### config.mk
export PLATFORM = ihp-sg13g2
export DESIGN_NAME = tl_ul_channel_buffer
export DESIGN_NICKNAME = d
export VERILOG_FILES = /design/src/rtl/tl_ul_pkg.sv /design/src/rtl/tl_ul_fifo.sv /design/src/rtl/tl_ul_channel_buffer.sv
export SDC_FILE = /design/constraint.sdc
export NUM_CORES = 1
export LEC_CHECK = 0
export BUFFER_PORTS_ARGS = -buffer_cell sg13g2_buf_2
export CAP_MARGIN = 20
export CORE_MARGIN = 18
export CORE_UTILIZATION = 54
export DETAILED_ROUTE_END_ITERATION = 8
export HOLD_SLACK_MARGIN = 0.15
export PLACE_DENSITY = 0.82
export SLEW_MARGIN = 20
export SYNTH_ARGS = -nofsm -noshare
export SYNTH_HDL_FRONTEND = slang
export SYNTH_HIERARCHICAL = 1
export SYNTH_SLANG_ARGS = --single-unit
### constraint.sdc
create_clock -name clock -period 3 [get_ports clock]
set_input_delay 0.3 -clock clock [delete_from_list [all_inputs] [get_ports clock]]
set_output_delay 0.3 -clock clock [all_outputs]
set_load 0.1 [all_outputs]
### src/rtl/tl_ul_pkg.sv
// Shared TL-UL definitions: opcode constants and the fixed-width channel payloads.
package tl_ul_pkg;

  localparam logic [2:0] OP_PUT_FULL_DATA    = 3'd0;
  localparam logic [2:0] OP_PUT_PARTIAL_DATA = 3'd1;
  localparam logic [2:0] OP_GET              = 3'd4;
  localparam logic [2:0] OP_ACCESS_ACK       = 3'd0;
  localparam logic [2:0] OP_ACCESS_ACK_DATA  = 3'd1;

  // Source is appended by the user because its width is chosen per instance.
  typedef struct packed {
    logic [2:0]  opcode;
    logic [2:0]  param;
    logic [1:0]  size;
    logic [31:0] address;
    logic [3:0]  mask;
    logic [31:0] data;
    logic        corrupt;
  } tl_a_t;

  typedef struct packed {
    logic [2:0]  opcode;
    logic [1:0]  param;
    logic [1:0]  size;
    logic        sink;
    logic        denied;
    logic [31:0] data;
    logic        corrupt;
  } tl_d_t;

  function automatic logic is_access_ack(input logic [2:0] op);
    return (op == OP_ACCESS_ACK) || (op == OP_ACCESS_ACK_DATA);
  endfunction

endpackage

### src/rtl/tl_ul_fifo.sv
// DEPTH-entry register FIFO; callers qualify push/pop with their own full/empty view.
module tl_ul_fifo
  import tl_ul_pkg::*;
#(
  parameter int unsigned W     = 8,
  parameter int unsigned DEPTH = 2
) (
  input  logic                         clk_i,
  input  logic                         rst_ni,
  input  logic                         push_i,
  input  logic                         pop_i,
  input  logic [W-1:0]                 wr_data_i,
  output logic [W-1:0]                 rd_data_o,
  output logic [$clog2(DEPTH+1)-1:0]   count_o
);

  localparam int unsigned PW = (DEPTH > 1) ? $clog2(DEPTH) : 1;
  localparam int unsigned CW = $clog2(DEPTH+1);

  logic [W-1:0]  mem_q [DEPTH];
  logic [PW-1:0] wr_ptr_q, wr_ptr_d;
  logic [PW-1:0] rd_ptr_q, rd_ptr_d;
  logic [CW-1:0] count_q, count_d;

  always_comb begin
    wr_ptr_d = wr_ptr_q;
    rd_ptr_d = rd_ptr_q;
    count_d  = count_q + CW'(push_i) - CW'(pop_i);
    if (push_i) wr_ptr_d = (wr_ptr_q == PW'(DEPTH-1)) ? '0 : wr_ptr_q + PW'(1);
    if (pop_i)  rd_ptr_d = (rd_ptr_q == PW'(DEPTH-1)) ? '0 : rd_ptr_q + PW'(1);
  end

  always_ff @(posedge clk_i or negedge rst_ni) begin
    if (!rst_ni) begin
      wr_ptr_q <= '0;
      rd_ptr_q <= '0;
      count_q  <= '0;
    end else begin
      wr_ptr_q <= wr_ptr_d;
      rd_ptr_q <= rd_ptr_d;
      count_q  <= count_d;
    end
  end

  always_ff @(posedge clk_i) begin
    if (push_i) mem_q[wr_ptr_q] <= wr_data_i;
  end

  assign rd_data_o = mem_q[rd_ptr_q];
  assign count_o   = count_q;

endmodule

### src/rtl/tl_ul_channel_buffer.sv
// Registered TL-UL A/D channel buffer with outstanding-request limiting on A.
module tl_ul_channel_buffer
  import tl_ul_pkg::*;
#(
  parameter int unsigned DEPTH        = 2,
  parameter int unsigned MAX_INFLIGHT = 4,
  parameter int unsigned SRC_W        = 1
) (
  input  logic             clock,
  input  logic             reset_n,
  input  logic             in_a_valid,
  output logic             in_a_ready,
  input  logic [2:0]       in_a_opcode,
  input  logic [2:0]       in_a_param,
  input  logic [1:0]       in_a_size,
  input  logic [SRC_W-1:0] in_a_source,
  input  logic [31:0]      in_a_address,
  input  logic [3:0]       in_a_mask,
  input  logic [31:0]      in_a_data,
  input  logic             in_a_corrupt,
  output logic             out_a_valid,
  input  logic             out_a_ready,
  output logic [2:0]       out_a_opcode,
  output logic [2:0]       out_a_param,
  output logic [1:0]       out_a_size,
  output logic [SRC_W-1:0] out_a_source,
  output logic [31:0]      out_a_address,
  output logic [3:0]       out_a_mask,
  output logic [31:0]      out_a_data,
  output logic             out_a_corrupt,
  input  logic             out_d_valid,
  output logic             out_d_ready,
  input  logic [2:0]       out_d_opcode,
  input  logic [1:0]       out_d_param,
  input  logic [1:0]       out_d_size,
  input  logic [SRC_W-1:0] out_d_source,
  input  logic             out_d_sink,
  input  logic             out_d_denied,
  input  logic [31:0]      out_d_data,
  input  logic             out_d_corrupt,
  output logic             in_d_valid,
  input  logic             in_d_ready,
  output logic [2:0]       in_d_opcode,
  output logic [1:0]       in_d_param,
  output logic [1:0]       in_d_size,
  output logic [SRC_W-1:0] in_d_source,
  output logic             in_d_sink,
  output logic             in_d_denied,
  output logic [31:0]      in_d_data,
  output logic             in_d_corrupt,
  output logic [3:0]       inflight
);

  localparam int unsigned CW  = $clog2(DEPTH+1);
  localparam int unsigned A_W = $bits(tl_a_t) + SRC_W;
  localparam int unsigned D_W = $bits(tl_d_t) + SRC_W;

  tl_a_t          a_wr, a_rd;
  tl_d_t          d_wr, d_rd;
  logic [A_W-1:0] a_rd_data;
  logic [D_W-1:0] d_rd_data;
  logic [CW-1:0]  a_count, d_count;
  logic           a_push, a_pop, d_push, d_pop, ack_pop;
  logic           rdy_en_q;
  logic [3:0]     inflight_q, inflight_d;
  logic           err_underflow, err_underflow_d;

  assign a_wr = '{opcode: in_a_opcode, param: in_a_param, size: in_a_size,
                  address: in_a_address, mask: in_a_mask, data: in_a_data,
                  corrupt: in_a_corrupt};
  assign d_wr = '{opcode: out_d_opcode, param: out_d_param, size: out_d_size,
                  sink: out_d_sink, denied: out_d_denied, data: out_d_data,
                  corrupt: out_d_corrupt};

  // Readies stay low in reset and for the edge that releases it.
  assign in_a_ready  = rdy_en_q && (a_count != CW'(DEPTH)) &&
                       (({1'b0, inflight_q} + 5'(a_count)) < 5'(MAX_INFLIGHT));
  assign out_d_ready = rdy_en_q && (d_count != CW'(DEPTH));
  assign out_a_valid = (a_count != '0);
  assign in_d_valid  = (d_count != '0);

  assign a_push  = in_a_valid && in_a_ready;
  assign a_pop   = out_a_valid && out_a_ready;
  assign d_push  = out_d_valid && out_d_ready;
  assign d_pop   = in_d_valid && in_d_ready;
  assign ack_pop = d_pop && is_access_ack(d_rd.opcode);

  tl_ul_fifo #(.W(A_W), .DEPTH(DEPTH)) u_a_fifo (
    .clk_i     (clock),
    .rst_ni    (reset_n),
    .push_i    (a_push),
    .pop_i     (a_pop),
    .wr_data_i ({in_a_source, a_wr}),
    .rd_data_o (a_rd_data),
    .count_o   (a_count)
  );

  tl_ul_fifo #(.W(D_W), .DEPTH(DEPTH)) u_d_fifo (
    .clk_i     (clock),
    .rst_ni    (reset_n),
    .push_i    (d_push),
    .pop_i     (d_pop),
    .wr_data_i ({out_d_source, d_wr}),
    .rd_data_o (d_rd_data),
    .count_o   (d_count)
  );

  assign {out_a_source, a_rd} = a_rd_data;
  assign {in_d_source, d_rd}  = d_rd_data;

  assign out_a_opcode  = a_rd.opcode;
  assign out_a_param   = a_rd.param;
  assign out_a_size    = a_rd.size;
  assign out_a_address = a_rd.address;
  assign out_a_mask    = a_rd.mask;
  assign out_a_data    = a_rd.data;
  assign out_a_corrupt = a_rd.corrupt;

  assign in_d_opcode  = d_rd.opcode;
  assign in_d_param   = d_rd.param;
  assign in_d_size    = d_rd.size;
  assign in_d_sink    = d_rd.sink;
  assign in_d_denied  = d_rd.denied;
  assign in_d_data    = d_rd.data;
  assign in_d_corrupt = d_rd.corrupt;

  always_comb begin
    inflight_d      = inflight_q;
    err_underflow_d = err_underflow;
    if (a_pop && !ack_pop) begin
      if (inflight_q < 4'(MAX_INFLIGHT)) inflight_d = inflight_q + 4'd1;
    end else if (ack_pop && !a_pop) begin
      if (inflight_q == '0) err_underflow_d = 1'b1;
      else                  inflight_d      = inflight_q - 4'd1;
    end
  end

  always_ff @(posedge clock or negedge reset_n) begin
    if (!reset_n) begin
      rdy_en_q      <= 1'b0;
      inflight_q    <= '0;
      err_underflow <= 1'b0;
    end else begin
      rdy_en_q      <= 1'b1;
      inflight_q    <= inflight_d;
      err_underflow <= err_underflow_d;
    end
  end

  assign inflight = inflight_q;

endmodule
==> impl_metrics.env, run 1 <==
export IMPL_status="finished clean"
export IMPL_synthCells=730
export IMPL_gr_total_overflow=0
export IMPL_synthTopCellsByArea="dfrbpq_1, mux2_1, buf_16"
export IMPL_dp_hpwl_um=28900
export IMPL_ant_nets=0
export IMPL_slew_headroom_pct=83.0
export IMPL_die_area_um2=53800
export IMPL_crit_fanout=8
export IMPL_final_layout_size_suffix_gt1_share_pct=24.2
export IMPL_die_w_um=232
export IMPL_diodes=0
export IMPL_powerDensity_nw_per_um2=619
export IMPL_cts_tree="done"
export IMPL_synth_top_area_share_pct=60.2
export IMPL_grt_pass1_vias=7722
export IMPL_cts_root_buffer="buf_8"
export IMPL_fin_crit_ps=2080
export IMPL_nets=1410
export IMPL_whs_ps=212
export IMPL_start_kind="flip-flop"
export IMPL_hp_class="input pin to flip-flop"
export IMPL_grt_metal2_usage_pct=20.6
export IMPL_die_y_um=232
export IMPL_synth_top_area_cell="dfrbpq_1"
export IMPL_area_delta_synth_final_pct=25.0
export IMPL_drt_iter0_drc=289
export IMPL_fin_crit_sh_pct=69.3
export IMPL_antenna_found_initial=0
export IMPL_grtUsagemetal4_pct=0
export IMPL_drv_slew=0
export IMPL_initial_core_util_pct=55.1
export IMPL_postSynthAreaPerCell_um2=28.4
export IMPL_drv_fanout=0
export IMPL_setup_viol_count_final=0
export IMPL_synth_yosys_warnings=5
export IMPL_rows=51
export IMPL_worst_ep_required_time_ps=3170
export IMPL_drcViolationCount=0
export IMPL_pin_count=256
export IMPL_fill_cells=1591
export IMPL_wirelength_um=36300
export IMPL_finalSetupTns_ps=0
export IMPL_tightest_slew_ps=425
export IMPL_synth_ff_type="dfrbpq_1"
export IMPL_vias_per_cell=5.25
export IMPL_cts_hold_buf=0
export IMPL_peakVddDrop_mv=5.19
export IMPL_num_vias=6734
export IMPL_wl_per_cell_um=28.3
export IMPL_fmax_ghz=0.481
export IMPL_hold_start="out_d_data[27]"
export IMPL_core_um2=37700
export IMPL_postCtsSetupBuffers=0
export IMPL_firstDrtPassIters=4
export IMPL_gp_congestion=0.565
export IMPL_grt_busiest_layer="Metal2"
export IMPL_synthTopCellsByCount="mux2_1, dfrbpq_1, buf_8, buf_4, mux2_2"
export IMPL_use_metal3_pct=15.1
export IMPL_r2r_start="inflight[2]"
export IMPL_worstSetupPathType="flip-flop to flip-flop"
export IMPL_ys_seq_area_share_pct=60.2
export IMPL_clk_pin_slew_ps=30
export IMPL_power_leakage_uw=0.940
export IMPL_yosysMostFrequentCell="mux2_1"
export IMPL_htreeDepth=3
export IMPL_critPathArrivalTime_ps=2240
export IMPL_skew_ps=6.06
export IMPL_cts_buffers=41
export IMPL_cts_sinks=255
export IMPL_grt_use_total_pct=8.79
export IMPL_nWellTaps=0
export IMPL_port_buffers=255
export IMPL_hold_viol=0
export IMPL_clock_latency_ps=290
export IMPL_rsz0062_at_grt="false"
export IMPL_drv_cap=0
export IMPL_synth_seq_cells=255
export IMPL_yosys_cell_types_count=29
export IMPL_cts_resized=0
export IMPL_grt_max_degree=9
export IMPL_cp_end_kind="flip-flop"
export IMPL_cts_buffer_depth=3
export IMPL_synthesis_area_um2=20700
export IMPL_grt_first_pass_wirelength_um=55100
export IMPL_crit_start="inflight[2]"
-- logic make-up (layout without fill, tap and decap cells) --
logic type             after synthesis  in the layout  share of synthesized area (%)
multiplexers                       365            365                           32.0
buffers and inverters               48            360                           4.78
AO/OA/AOI/OAI                       10             10                          0.463
flip-flops                         255            255                           60.2
XOR/XNOR                            10             10                          0.700
AND/OR/NAND/NOR                     39             39                           1.74
other                                3            243                          0.105
-- stage by stage --
step | setup WS (ps) | power, uW | cells | util [%] | instance area (um2)
after floorplan | 1280 | 12200 | 970 | - | 22500
final | 921 | 16000 | 1282 | 68.9 | 25900
after CTS | 937 | 16100 | 1282 | 68.9 | 25900
after global placement | 953 | 13300 | 1240 | 64.4 | 24300
after global routing | 758 | 16500 | 1282 | 68.9 | 25900
after detailed placement | 932 | 13400 | 1240 | 64.4 | 24300
-- cells in the final DEF (no fill, tap or decap), drive strengths merged --
master,instances
xor2,4
buf,355
nor2,6
mux2,365
nor3,3
nand2b,4
nor2b,9
or3,1
o21ai,3
nor4,2
nand2,5
tiehi,243
or2,2
xnor2,6
nand4,4
a22oi,3
nand3,1
a21oi,4
and2,2
inv,5
dfrbpq,255
-- flip-flops by register name (all words and copies together) (netlist names), 2 cells and up --
signal and cells:
u_a_fifo/mem_q 156, u_d_fifo/mem_q 86, inflight 4, u_a_fifo/count_o 2, u_d_fifo/count_o 2
-- area by class of cell --
cell class | instances | area [um2] | area share (%)
sequential | 255 | 12500 | 48.2
clock inverter | 1 | 5.44 | 0.0210
timing repair buffer | 314 | 2740 | 10.6
multi-input combinational | 424 | 7240 | 27.9
clock buffer | 41 | 1660 | 6.42
tie | 243 | 1760 | 6.80
inverter | 4 | 21.8 | 0.0840
-- routing by layer --
layer / share of wire, % / up-vias / wire [um]
Metal2: 52 / 3031 / 18800
Metal4: 0.62 / 0 / 224
Metal5: 0 / - / 0
Metal3: 48 / 28 / 17300
Metal1: - / 3675 / -
-- critical path, stage by stage, from the launching register on --
cell	delay, ps
dfrbpq_1	220
nor2_1	150
nand2_1	100
nor3_1	350
nor2b_2	400
buf_1	260
buf_1	260
mux2_1	220
-- final timing paths --
kind | endpoint | slack [ps] | cells past startpoint
setup / recovery | u_a_fifo/mem_q[0][7] | 920 | 7
hold / removal | u_d_fifo/mem_q[0][28] | 210 | 2
setup reg to reg | u_a_fifo/mem_q[0][7] | 920 | 7
hold reg to reg | u_a_fifo/wr_ptr_q | 300 | 1
max in group asynchronous | u_a_fifo/rd_ptr_q | 2470 | 2
min in group asynchronous | rdy_en_q | 230 | 1
-- power by group --
part / switching (uW) / internal [uW]
combinational: 4380 / 2020
clock: 939 / 1770
sequential: 486 / 6450
total: 5800 / 10200
(Power assumes the default switching activity.)
==> run 2: changes to the inputs <==
--- a/config.mk
+++ b/config.mk
@@ -5,13 +5,14 @@
 export SDC_FILE = /design/constraint.sdc
 export NUM_CORES = 1
 export LEC_CHECK = 0
+export ABC_AREA = 1
 export BUFFER_PORTS_ARGS = -buffer_cell sg13g2_buf_2
 export CAP_MARGIN = 20
 export CORE_MARGIN = 18
-export CORE_UTILIZATION = 54
+export CORE_UTILIZATION = 50
 export DETAILED_ROUTE_END_ITERATION = 8
 export HOLD_SLACK_MARGIN = 0.15
-export PLACE_DENSITY = 0.82
+export PLACE_DENSITY = 0.79
 export SLEW_MARGIN = 20
 export SYNTH_ARGS = -nofsm -noshare
 export SYNTH_HDL_FRONTEND = slang
==> constraint.sdc (replaced) <==
create_clock -name clock -period 1.9 [get_ports clock]
set_input_delay 0.19 -clock clock [delete_from_list [all_inputs] [get_ports clock]]
set_output_delay 0.19 -clock clock [all_outputs]
set_load 0.1 [all_outputs]
==> impl_metrics.env, run 2 <==
export IMPL_nets=1973
export IMPL_drv_cap=0
export IMPL_r2r_slack_ps=360
export IMPL_synthTopCellsByCount="nand2_1, dfrbpq_1, o21ai_1, inv_1, mux2_1"
export IMPL_port_buffers=255
export IMPL_synth_seq_cells=255
export IMPL_drcViolationCount=0
export IMPL_dr_wl_metal3_um=19100
export IMPL_ant_nets=0
export IMPL_diodes=0
export IMPL_final_cell_mix="buf_2, nand2_1, dfrbpq_1, tiehi, o21ai_1"
export IMPL_core_um2=42000
export IMPL_pin_count=256
export IMPL_hold_end="u_d_fifo/wr_ptr_q"
export IMPL_largest_register_ff_count=156
export IMPL_p_switching_uw=10600
export IMPL_drt_iter0_drc=684
export IMPL_r2r_start="inflight[3]"
export IMPL_power_leakage_uw=1.08
export IMPL_slew_headroom_pct=89.2
export IMPL_vias_per_cell=5.32
export IMPL_dp_hpwl_um=32100
export IMPL_p_int_uw=16200
export IMPL_die_area_um2=58700
export IMPL_clockPowerShare_pct=16.1
export IMPL_worst_ep_required_time_ps=1710
export IMPL_hp_class="input pin to flip-flop"
export IMPL_clock_latency_ps=290
export IMPL_top_register="u_a_fifo/mem_q"
export IMPL_firstDrtPassIters=5
export IMPL_drv_slew=0
export IMPL_wirelength_um=46100
export IMPL_wl_metal4_um=1650
export IMPL_nWellTaps=0
export IMPL_worst_slack_ps=219
export IMPL_cts_root_buffer="buf_8"
export IMPL_cts_sinks=255
export IMPL_yosys_cell_types_count=29
export IMPL_rr_worst_depth=8
export IMPL_die_w_um=242
export IMPL_finalCoreUtilization_pct=68.6
export IMPL_fmax_ghz=0.595
export IMPL_cp_end_kind="primary output"
export IMPL_ys_seq_area_share_pct=58.7
export IMPL_hold_viol=0
export IMPL_cts_buffers=41
export IMPL_cts_resized=0
export IMPL_metal2_length_um=25400
export IMPL_rows=54
export IMPL_initial_core_util_pct=50.6
export IMPL_drv_fanout=0
export IMPL_start_kind="flip-flop"
export IMPL_skew_ps=7.16
export IMPL_cts_buffer_depth=3
export IMPL_clk_pin_slew_ps=30
export IMPL_area_delta_synth_final_pct=35.5
export IMPL_whs_path_depth=3
export IMPL_fill_cells=1814
export IMPL_synth_top_area_cell="dfrbpq_1"
export IMPL_gr_total_overflow=0
export IMPL_tightest_slew_ps=270
export IMPL_hold_start="out_d_valid"
export IMPL_die_y_um=242
export IMPL_synth_top_area_share_pct=58.7
export IMPL_status="finished clean"
export IMPL_crit_fanout=8
export IMPL_synthCells=1143
export IMPL_power_share_switching_pct=39.4
export IMPL_top_layer_used="Metal4"
export IMPL_synthTopCellsByArea="dfrbpq_1, mux2_1, o21ai_1"
export IMPL_postCtsSetupBuffers=0
export IMPL_antenna_found_initial=0
export IMPL_grt_first_pass_wirelength_um=70500
export IMPL_synthesis_area_um2=21300
export IMPL_crit_start="u_d_fifo/rd_ptr_q"
export IMPL_yosysMostFrequentCell="nand2_1"
export IMPL_p_seq_share_pct=41.9
export IMPL_seq_area_um2=12500
export IMPL_fin_crit_sh_pct=88.5
export IMPL_critPathArrivalTime_ps=1490
export IMPL_multiInputGateArea_um2=6940
export IMPL_powerDensity_nw_per_um2=929
export IMPL_gp_congestion=0.560
export IMPL_cts_hold_buf=123
export IMPL_grt_pass1_vias=10100
export IMPL_worstSetupPathType="flip-flop to primary output"
export IMPL_num_vias=9809
export IMPL_grt_max_degree=9
export IMPL_grt_use_total_pct=10.2
export IMPL_rsz0062_at_grt="false"
export IMPL_synth_ff_type="dfrbpq_1"
export IMPL_postSynthAreaPerCell_um2=18.6
export IMPL_final_layout_size_suffix_gt1_share_pct=18.7
export IMPL_final_common_cell="buf_2"
export IMPL_place_ws_ps=403
export IMPL_rr_endpoint="u_a_fifo/mem_q[1][37]"
export IMPL_htreeDepth=3
export IMPL_peakVddDrop_mv=10.8
export IMPL_synth_yosys_warnings=5
export IMPL_cts_tree="done"
export IMPL_wl_per_cell_um=25.0
export IMPL_setup_viol_count_final=0
export IMPL_fin_crit_ps=1680
export IMPL_pwr_share_comb_pct=42.0
export IMPL_finalSetupTns_ps=0
[run 2: cell types whose count changed in the layout (fill, tap and decap cells not counted), sizes merged, moves of 3 or more]
cell         before  now
nor2b             9    6
mux2            365  121
a21oi             4    7
xor2              4    7
nand4             4    0
inv               5  135
o21ai             3  242
dlygate4sd3       0  123
a22oi             3    0
buf             355  408
nand2             5  270
nand3             1    8
xnor2             6    9
[run 2: power groups by stage]
stage	logic [uW]	registers, uW	clock network [uW]
after global routing	11800	11400	4550
final	11300	11200	4310
after floorplan	8840	11100	0
after CTS	11200	11200	4340
after detailed placement	11000	11200	0
after global placement	10800	11200	0
[run 2: metrics by stage]
stage	hold slack, ps	std cells	area, um2	power [uW]
after global routing	202	1845	28800	27700
after CTS	191	1845	28800	26700
after floorplan	266	1383	23000	19900
after detailed placement	281	1680	25200	22200
final	217	1845	28800	26800
after global placement	277	1680	25200	22000
[run 2: logic make-up (layout without fill, tap and decap cells)]
logic type	count (synthesis)	in the layout	synth area share [%]
AO/OA/AOI/OAI	249	249	10.7
other	3	243	0.102
multiplexers	121	121	10.3
XOR/XNOR	16	16	1.09
flip-flops	255	255	58.7
AND/OR/NAND/NOR	295	295	10.5
buffers and inverters	204	666	8.64
[run 2: worst max path at each step]
stage	end	slack (ps)	cells after the start
2_1_floorplan	u_a_fifo/mem_q[0][29]	10	10
3_3_place_gp	u_a_fifo/mem_q[1][57]	480	8
3_5_place_dp	u_a_fifo/mem_q[0][23]	400	9
4_1_cts	out_a_address[4]	160	4
5_1_grt	out_a_address[4]	100	4
6_report	in_d_data[4]	220	5
[run 2: worst max-delay path, cell delays in order (launching register included)]
cell      delay [ps]
dfrbpq_1         260
buf_2            190
buf_1            150
buf_1            180
mux2_1           220
buf_2            200
[run 2: layout make-up]
class	count	share of cell area (%)
Sequential cell	255	43.3
Clock buffer	41	5.77
Multi-Input combinational cell	681	24.1
Clock inverter	1	0.0189
Timing Repair Buffer	490	18.1
Inverter	134	2.57
Tie cell	243	6.12
[run 2: per-layer routing]
metal	up-vias	global-route usage, %
Metal1	5065	-
Metal2	4504	26.3
Metal3	240	15.2
Metal4	0	0.537
Metal5	-	0
